===== config.mk =====
export PLATFORM = ihp-sg13g2
export DESIGN_NAME = if_fetch_unit
export DESIGN_NICKNAME = d
export VERILOG_FILES = /design/src/rtl/if_fetch_unit.sv
export SDC_FILE = /design/constraint.sdc
export NUM_CORES = 1
export LEC_CHECK = 0
export ABC_AREA = 1
export BUFFER_PORTS_ARGS = -buffer_cell sg13g2_buf_4
export CAP_MARGIN = 20
export CORE_ASPECT_RATIO = 1.4
export CORE_MARGIN = 20
export CORE_UTILIZATION = 40
export DETAILED_ROUTE_END_ITERATION = 16
export GPL_TIMING_DRIVEN = 0
export MAX_ROUTING_LAYER = Metal4
export SETUP_SLACK_MARGIN = 0.1
export SLEW_MARGIN = 0
export SYNTH_ARGS = -nofsm -noshare
export SYNTH_HDL_FRONTEND = slang
export SYNTH_SLANG_ARGS = --single-unit

===== constraint.sdc =====
create_clock -name clk -period 5.1 [get_ports clk]
set_clock_uncertainty 0.2 [all_clocks]
set_input_delay 1.02 -clock clk [delete_from_list [all_inputs] [get_ports clk]]
set_output_delay 1.02 -clock clk [all_outputs]
set_load 0.005 [all_outputs]

===== src/rtl/if_fetch_unit.sv =====
// Instruction fetch stage: drives the instruction memory request and computes
// the next PC. It also owns the IF/ID pipeline register. A one-entry hold
// buffer catches a fetch that completes while ID is stalled. Requests that are
// still outstanding when a redirect or a reset arrives are tracked, so that
// their late responses are dropped.
module if_fetch_unit #(
    parameter int unsigned     WORD     = 32,
    parameter logic [WORD-1:0] RESET_PC = '0
) (
    input  logic            clk,
    input  logic            rst_n,
    input  logic [WORD-1:0] curr_pc,
    output logic [WORD-1:0] next_pc,
    output logic            imem_req,
    output logic [WORD-1:0] imem_addr,
    input  logic            imem_rvalid,
    input  logic [WORD-1:0] imem_rdata,
    input  logic            stall_i,
    input  logic            redirect_i,
    input  logic [WORD-1:0] redirect_pc_i,
    output logic            id_valid,
    output logic [WORD-1:0] id_instr,
    output logic [WORD-1:0] id_pc,
    output logic [WORD-1:0] id_pc_plus4
);

    localparam logic [WORD-1:0] PC_STEP = WORD'(4);

    typedef enum logic [1:0] {
        FETCH,
        HOLD,
        KILL
    } state_t;

    state_t          state;
    logic            inflight;      // memory still owes a response
    logic            drop_pending;  // owed response belongs to a pre-reset request
    logic [WORD-1:0] hold_instr;
    logic [WORD-1:0] hold_pc;
    logic            fetch_done;
    logic            id_free;

    // A response is live data only in FETCH and only if it is not a leftover from before reset
    assign fetch_done  = (state == FETCH) && imem_rvalid && !drop_pending;
    assign id_free     = !id_valid || !stall_i;

    // Memory request, fetch address and IF/ID pc+4
    always_comb begin
        imem_req    = rst_n && (state == FETCH);
        imem_addr   = {curr_pc[WORD-1:2], 2'b00};
        id_pc_plus4 = id_pc + PC_STEP;
    end

    // Next PC selection: reset, then redirect, then fetch completion, else hold
    always_comb begin
        next_pc = curr_pc;
        if (!rst_n) begin
            next_pc = RESET_PC;
        end else if (redirect_i) begin
            next_pc = {redirect_pc_i[WORD-1:2], 2'b00};
        end else if (fetch_done) begin
            next_pc = curr_pc + PC_STEP;
        end
    end

    // Fetch FSM, IF/ID register, hold buffer and outstanding-request tracking
    always_ff @(posedge clk) begin
        if (!rst_n) begin
            state        <= FETCH;
            id_valid     <= 1'b0;
            id_instr     <= '0;
            id_pc        <= '0;
            hold_instr   <= '0;
            hold_pc      <= '0;
            // Reset cannot cancel a request already at the memory; remember it
            // so its response is discarded after reset is released.
            inflight     <= inflight & ~imem_rvalid;
            drop_pending <= inflight & ~imem_rvalid;
        end else begin
            inflight <= (inflight | imem_req) & ~imem_rvalid;
            if (imem_rvalid) begin
                drop_pending <= 1'b0;
            end

            case (state)
                FETCH: begin
                    if (redirect_i) begin
                        id_valid <= 1'b0;
                        if (!imem_rvalid) begin
                            state <= KILL;
                        end
                    end else if (fetch_done) begin
                        if (id_free) begin
                            id_valid <= 1'b1;
                            id_instr <= imem_rdata;
                            id_pc    <= curr_pc;
                        end else begin
                            hold_instr <= imem_rdata;
                            hold_pc    <= curr_pc;
                            state      <= HOLD;
                        end
                    end else if (!stall_i) begin
                        id_valid <= 1'b0;
                    end
                end

                HOLD: begin
                    if (redirect_i) begin
                        id_valid   <= 1'b0;
                        hold_instr <= '0;
                        hold_pc    <= '0;
                        state      <= FETCH;
                    end else if (!stall_i) begin
                        id_valid <= 1'b1;
                        id_instr <= hold_instr;
                        id_pc    <= hold_pc;
                        state    <= FETCH;
                    end
                end

                KILL: begin
                    if (redirect_i || !stall_i) begin
                        id_valid <= 1'b0;
                    end
                    if (imem_rvalid) begin
                        state <= FETCH;
                    end
                end

                default: begin
                    state <= FETCH;
                end
            endcase
        end
    end

endmodule

==> summary by stage, run 1 <==
Global routing
Summed over all layers, the global routing overflow is 0. The first global-routing pass estimated around 66 mm of wire. The number of global-route vias before repair is ~8500.

The number of antenna violations at the first check in global routing is 0. The overall routing resource usage is 0.160. Entering global routing, the biggest net connects 17 pins.

Place
In this run the tool buffered the top-level ports with roughly 260 buffer cells. The wire-length estimate of the detail-placed layout is 38.4 mm. Routability-driven placement finished with a final weighted congestion of roughly 0.68.

Power
For this design the ratio of total power to cell area is 157 nW/um^2. The analysis attributes to cell leakage a power of between 900 and 1000 nW. The overall power consumption is between 3 and 4 mW. VDD sags by at most ~3.3 mV.

Hold path
The worst hold endpoint is hold_instr[21]$_SDFFE_PN0P_. The worst hold path cell count is 2. The path category of the worst min-delay check is reg -> reg. In this run the most critical hold path is launched from hold_instr[21]$_SDFFE_PN0P_.

Worst setup path
The worst setup path is launched from an input port. In this run the critical register-to-register path is captured at id_pc[18]$_SDFFE_PN0P_. The worst setup slack for register-to-register paths is around 2.6 ns. The worst reg-to-reg path cell count is 14. The type of the worst setup path is in -> out. The largest fanout of any net on the critical path is 6. The critical path data arrival time is 2.65 ns.

STA classifies the critical path endpoint as an output port. The source of the worst register-to-register timing path is state[0]$_SDFFE_PN0P_. The required time reported for the critical path endpoint is about 3.9 ns.

Layout
Of the cells placed in the final design, the portion with a size suffix greater than 1 is 0.215. The layout has ~1900 filler cells. The final net count is 1609.

The number of inserted diodes is 0. The library cells used most frequently in the layout, excluding fill and tap cells, are sg13g2_buf_4, sg13g2_a21oi_1, sg13g2_o21ai_1, sg13g2_buf_1. The most common library cell in the layout ignoring fill and taps is sg13g2_buf_4. The area growth from synthesis to layout is 47.8%.

Detailed routing
The iteration-0 DRC count of the detailed router is 449. The detailed-route DRC error count is 0. The final layout contains routed wiring with a total length of approximately 46 mm.

The total iterations of the first detailed-routing run is 4. The average vias per placed instance is 5.65. The post-detailed-route count of antenna-violating nets is 0.

After detailed routing, the average wire length per cell comes to 30.3 um. The via count is between 8000 and 9000.

STA
The count of endpoints failing setup in the final report is 0. The highest attainable clock frequency is about 0.26 GHz. Of the available clock period, the critical path in the final layout requires 0.759.

The number of slew-limit violations in the final report is 0. At the pin with the least slew margin, the transition time is between 0.3 and 0.4 ns. The relative max-transition margin is 0.871. Summed over all failing endpoints, the final setup total negative slack is 0 ns. The max-fanout violation count is 1. The worst hold margin is 0.0860 ns. For the finished layout, the period the worst path requires is 3.87 ns.

The number of hold violations in the final report came to 0. Setup repair after global routing left no endpoint under its margin.

Clock network
The number of gates resized after CTS is 0. The count of H-tree levels built during CTS is 5. The number of setup buffers added after CTS is 0. TritonCTS built the clock tree. The tree is rooted in a sg13g2_buf_8.

The number of buffers added to fix hold violations after cts is 0. After clock tree synthesis, the clock-pin slew on the worst setup and hold paths is 0.02 ns. The maximum buffer depth of the clock tree is 3. Counting the buffers created by CTS gives 49. Counting every sink on the clock net gives around 130.

At the later pin of the worst-skew pair, clock insertion delay measures roughly 0.37 ns.

Floorplan
The total area inside the core boundary comes to approximately 34000 sq um. After floorplanning, the core was divided into 57 placement rows. During I/O placement, the number of pins put on the boundary was ~260. The count of inserted tapcells is 0. The die covers between 50000 and 60000 sq um. For this configuration, the core starts out at a cell density of 0.412.

The die is 198 um wide. The die is between 200 and 300 um tall.

Synth
Of the post-synthesis cell area, the dominant cell type holds 0.466. Sorting the synthesized cells by area gives the leading types as sg13g2_dfrbpq_1, sg13g2_a21oi_1, sg13g2_o21ai_1. The netlist uses 28 different library cells. The register area share after synthesis is 0.466. The mapped cell area is 14000 sq um. The largest total area in the synthesized netlist belongs to sg13g2_dfrbpq_1. The flop and latch count out of synthesis is about 130. In the synthesized netlist, the number of instances is 1002. The synthesized area per cell is 14.0 sq um. For this run, the number of Yosys warnings is 1.

Run status
The checks that failed: fanout limit. The flow ran to the end, but the final reports show violations.

Run
The max-cap violation count is 0.
==> synthesized netlist by cell type <==
cell type,n
sg13g2_nor2b_1,15
sg13g2_nor3_1,21
sg13g2_inv_4,2
sg13g2_nand4_1,11
sg13g2_inv_2,2
sg13g2_nor2_1,30
sg13g2_or2_1,1
sg13g2_xor2_1,14
sg13g2_tiehi,1
sg13g2_buf_1,100
sg13g2_a21oi_1,194
sg13g2_buf_4,3
sg13g2_nand3_1,14
sg13g2_inv_1,83
sg13g2_dfrbpq_1,133
sg13g2_tielo,1
sg13g2_nor2_2,4
sg13g2_nand2_2,3
sg13g2_nor4_1,2
sg13g2_nand2b_1,5
sg13g2_and3_1,3
sg13g2_nand3b_1,1
sg13g2_xnor2_1,27
sg13g2_buf_2,1
sg13g2_and2_1,35
sg13g2_o21ai_1,177
sg13g2_nand2_1,113
sg13g2_nor3_2,6
==> flip-flops by register name (all words and copies together) (netlist names) <==
register / count
state: 2
inflight: 1
hold_instr: 32
hold_pc: 32
id_valid: 1
drop_pending: 1
id_instr: 32
id_pc: 32
==> worst max-delay path: stages <==
cell	delay [ns]
sg13g2_buf_4	0.07
sg13g2_nand2_1	0.08
sg13g2_nor2_2	0.15
sg13g2_nand2_2	0.11
sg13g2_nor3_2	0.17
sg13g2_inv_1	0.10
sg13g2_nor3_1	0.21
sg13g2_nand2b_1	0.13
sg13g2_nor3_1	0.15
sg13g2_nand3_1	0.11
sg13g2_xnor2_1	0.13
sg13g2_a21oi_1	0.09
sg13g2_buf_4	0.12
==> cells by family (layout without fill, tap and decap cells) <==
family	after synthesis	in the layout	synth area share
other cells	2	135	0.00104
flops	133	133	0.466
buf+inv	191	567	0.0905
xor+xnor	41	41	0.0425
simple gates	264	264	0.159
compound gates	371	371	0.241
==> per-layer routing <==
metal	up-vias	wire (um)	track usage
Metal1	4316	-	-
Metal2	3982	25100	0.306
Metal4	0	2360	0.00959
Metal5	-	0	-
Metal3	233	18300	0.165
==> power breakdown <==
part,internal [mW],total (mW),switching (mW)
Sequential,1.50,1.53,0.0345
Combinational,0.185,0.376,0.191
Clock,0.932,1.33,0.397
Total,2.62,3.24,0.622
==> final cells by class <==
cell class | instances | area [sq um] | area share
Buffer | 104 | 778 | 0.0377
Clock inverter | 5 | 27.2 | 0.00132
Tie cell | 135 | 980 | 0.0474
Multi-Input combinational cell | 676 | 6190 | 0.299
Sequential cell | 133 | 6520 | 0.315
Timing Repair Buffer | 322 | 4190 | 0.203
Inverter | 87 | 488 | 0.0236
Clock buffer | 49 | 1500 | 0.0728
==> worst max-delay path by stage <==
stage	startpoint	end	slack, ns	cells past startpoint
2_1_floorplan	imem_rvalid	next_pc[30]	1.79	10
3_3_place_gp	imem_rvalid	next_pc[25]	1.25	13
3_5_place_dp	imem_rvalid	next_pc[25]	1.26	13
4_1_cts	imem_rvalid	next_pc[25]	1.25	13
5_1_grt	imem_rvalid	next_pc[30]	1.11	12
6_report	imem_rvalid	next_pc[25]	1.23	13
==> metrics by stage <==
step                cells   util  cell area (sq um)  setup WS, ns
CTS                  1511  0.609              20700          1.25
floorplan            1135      -              15000          1.79
global placement     1390  0.550              18700          1.25
global route         1511  0.609              20700          1.11
finish               1511  0.609              20700          1.23
detailed placement   1457  0.564              19100          1.26
No activity file was read; power rests on OpenSTA's default activity.
==> run 2: changes to the inputs <==
--- a/config.mk
+++ b/config.mk
@@ -5,7 +5,7 @@
 export SDC_FILE = /design/constraint.sdc
 export NUM_CORES = 1
 export LEC_CHECK = 0
-export ABC_AREA = 1
+export ABC_AREA = 0
 export BUFFER_PORTS_ARGS = -buffer_cell sg13g2_buf_4
 export CAP_MARGIN = 20
 export CORE_ASPECT_RATIO = 1.4
==> constraint.sdc (replaced) <==
create_clock -name clk -period 3.9 [get_ports clk]
set_clock_uncertainty 0.2 [all_clocks]
set_input_delay 0.78 -clock clk [delete_from_list [all_inputs] [get_ports clk]]
set_output_delay 0.78 -clock clk [all_outputs]
set_load 0.005 [all_outputs]
==> summary by stage, run 2 <==
Layout
The number of inserted diodes is 0. The library cells used most frequently in the layout, excluding fill and tap cells, are sg13g2_buf_4, sg13g2_buf_1, sg13g2_a21oi_1, sg13g2_nor3_1. The number of fill cells in the layout is between 2000 and 2500. The most common library cell in the layout ignoring fill and taps is sg13g2_buf_4. Across the whole layout, storage elements account for between 6000 and 7000 sq um. The final net count is 1620. The layout-stage area growth over the synthesis result is 44.2%.

The post-route cell area is between 20000 and 25000 sq um. Summing all multi-input logic gate instances after layout gives ~7300 sq um. The share of cells above drive strength 1 is 0.223.

Power
The share of total power dissipated in the clock network is 0.412. The internal power of the cells totals around 3.4 mW. Of the total power, the share spent switching nets is 0.191.

The worst voltage drop across the vdd grid is between 6 and 7 mV. The part of the power in registers is 0.465. The analysis attributes to net switching a power of ~0.8 mW. The combinational share of power is 0.123. In this run the power density over the cells is between 150 and 200 nW/um^2.

Summed over all cells, the static leakage comes to 1100 nW.

Synth
The register area share after synthesis is 0.430. Counting flops and latches in the post-synthesis netlist gives between 100 and 150. The share of synthesized area in the top cell type comes to 0.430.

In the synthesized netlist the dominant register cell turns out to be sg13g2_dfrbpq_1. The synthesis warning total is 1. The cell type with the largest total area after synthesis is sg13g2_dfrbpq_1. The mapped cell area is ~15000 sq um. The instance count of the mapped netlist is ~1000. The synthesized area per cell is 15.1 sq um.

The most common cell in the synthesized netlist is sg13g2_a21oi_1. The number of different library cells used by synthesis comes to 33. Sorting the synthesized cells by area gives the leading types as sg13g2_dfrbpq_1, sg13g2_a21oi_1, sg13g2_nor3_1.

The commonest cells after synthesis are sg13g2_a21oi_1, sg13g2_nor3_1, sg13g2_dfrbpq_1.

Worst setup path
The required time reported for the critical path endpoint is 2.92 ns. The largest incremental delay on the critical path is 0.26 ns. The type of the worst setup path is in -> out. STA classifies the critical path startpoint as an input port. In this run the critical register-to-register path is launched from state[1]$_SDFFE_PN0P_.

The worst setup path startpoint is redirect_i. The worst setup path is captured at an output port. For the worst setup path, the data arrival time is about 2.6 ns.

The signal on the critical path passes through buf_1 -> inv_1 -> buf_1 -> buf_1 -> buf_1 -> buf_1 -> buf_1 -> buf_1 -> o21ai_1 -> a21oi_1 -> buf_4. Of all nets on the critical path, the largest fanout is 8. The most prevalent standard cell on the critical path is sg13g2_buf_1.

The largest individual stage delay along the critical path comes from the cell sg13g2_buf_1.

Detailed routing
The post-detailed-route count of antenna-violating nets is 0. Dividing the detail-routed wire length by the instance count gives roughly 31 um. The average vias per placed instance is between 5 and 6. For this block, the initial DRC count from the detailed router was a little under 600. For this run, the detailed router's first-pass iteration total came to 5. In the routed design, unresolved DRC markers number 0. The routed wire length is 46.7 mm. The detailed router placed 9007 vias in this run.

Clock network
The total number of clock tree sinks is 133. At the later pin of the worst-skew pair, clock insertion delay measures ~0.37 ns. The number of setup buffers added after CTS is 0. The clock slew seen by the registers of the worst setup and hold paths is approximately 0.02 ns. The maximum buffer depth of the clock tree is 3. In this run, post-CTS repair resized a total of 0 instances. The number of clock buffers inserted by TritonCTS is 49.

The number of buffers added to fix hold violations after cts is 0. The count of H-tree levels built during CTS is 5. The TritonCTS clock tree is done. The tree is rooted in a sg13g2_buf_8.

Floorplan
The die is ~270 um tall. The number of cell rows is 60. The placeable core region is roughly 37000 sq um. Pin placement for this block handled about 260 I/O pins. The width of the die is around 200 um. The starting utilization of the core area is 0.407. The floorplan step defined a die boundary enclosing between 50000 and 60000 sq um. Across the placement rows, the number of tap cells is 0.

Place
During placement, the flow inserted port buffers numbering about 250. After detailed placement, the total cell area comes to between 20000 and 25000 sq um. Detailed placement finished with a half-perimeter wire length of slightly below 40 mm. Routability-driven placement finished with a final weighted congestion of around 0.68.

STA
The worst pin sits at a relative slew slack of 0.850. Setup repair after global routing left no endpoint under its margin. The number of hold violations in the final report is 0. At the pin with the least slew margin, the transition time is between 0.3 and 0.4 ns. Static timing analysis puts the maximum clock frequency at between 0.2 and 0.3 GHz. The max-fanout violation count is 1.

The count of endpoints failing setup in the final report is 0. Subtracting the final worst setup slack from the clock period gives approximately 3.6 ns. The setup total negative slack is 0 ns. In the finished design, the share of the clock period the worst path needs comes to 0.911. The number of slew-limit violations in the final report is 0.

Run
The max-cap violation count is 0.

Hold path
The path category of the worst min-delay check is reg -> reg. The worst hold path begins at hold_instr[9]$_SDFFE_PN0P_.

Global routing
The number of antenna violations at the first check in global routing is 0. Entering global routing, the biggest net connects 17 pins. The number of global-route vias before repair is slightly below 9000. The total congestion overflow is 0. Across every metal layer, demand over resource in global routing totals 0.155. The first global-routing pass estimated about 70 mm of wire.

Run status
The run finished, with violations left. The final reports fail on fanout limit.
-- run 2: cell types whose count changed in the layout (fill, tap and decap cells not counted), sizes merged, moves of 30 or more --
| cell | delta |
|---|---|
| a21oi | -36 |
| buf | +52 |
| inv | -75 |
| mux2 | +67 |
| nand2 | -30 |
| nand3 | +69 |
| nor3 | +113 |
| o21ai | -149 |
-- run 2: worst max-delay path, delay by kind of cell --
family | cells | cell delay [ns]
AO/OA/AOI/OAI | 2 | 0.30
buffers and inverters | 9 | 1.49
-- run 2: area by class of cell --
type                       count  area share
buffer                       147      0.0571
clock buffer                  49      0.0689
clock inverter                 5     0.00125
inverter                      12     0.00299
multi-input combinational    710       0.335
sequential                   133       0.298
tie                          135      0.0449
timing repair buffer         331       0.192
-- run 2: metrics by stage --
stage	worst slack (ns)	hold WS, ns	total power [mW]	cells	util
after floorplan	1.19	0.0727	2.18	1137	-
after global placement	0.638	0.0811	2.46	1384	0.529
after detailed placement	0.294	0.0837	2.50	1468	0.546
after CTS	0.296	0.0906	4.23	1522	0.587
after global routing	0.175	0.103	4.36	1522	0.587
final	0.347	0.0893	4.22	1522	0.587
-- run 2: final timing paths --
path                                       to  slack, ns  cells past startpoint
setup / recovery                  next_pc[15]       0.35                     11
hold / removal     hold_instr[9]$_SDFFE_PN0P_       0.09                      2
hold reg to reg    hold_instr[9]$_SDFFE_PN0P_       0.09                      2
setup reg to reg  hold_instr[31]$_SDFFE_PN0P_       1.48                     12
-- run 2: per-layer routing --
metal,up-vias,GRT usage,wire [um]
Metal1,4495,-,-
Metal3,303,0.154,18300
Metal4,0,0.00272,2280
Metal2,4209,0.309,26100
Metal5,-,-,0
-- run 2: logic make-up after synthesis --
group                  count (synthesis)  share of synthesized area
other                                  2                   0.000958
buffers and inverters                159                     0.0866
multiplexers                          67                     0.0802
AND/OR/NAND/NOR                      402                      0.238
flip-flops                           133                      0.430
XOR/XNOR                              53                     0.0508
AO/OA/AOI/OAI                        188                      0.113
-- run 2: power by group through the flow --
stage                     sequential [mW]  clock (mW)  combinational, mW
after floorplan                      1.97           0              0.215
after global placement               1.98           0              0.487
after detailed placement             1.98           0              0.517
after CTS                            1.96        1.75              0.520
after global routing                 1.97        1.82              0.568
final                                1.96        1.74              0.517
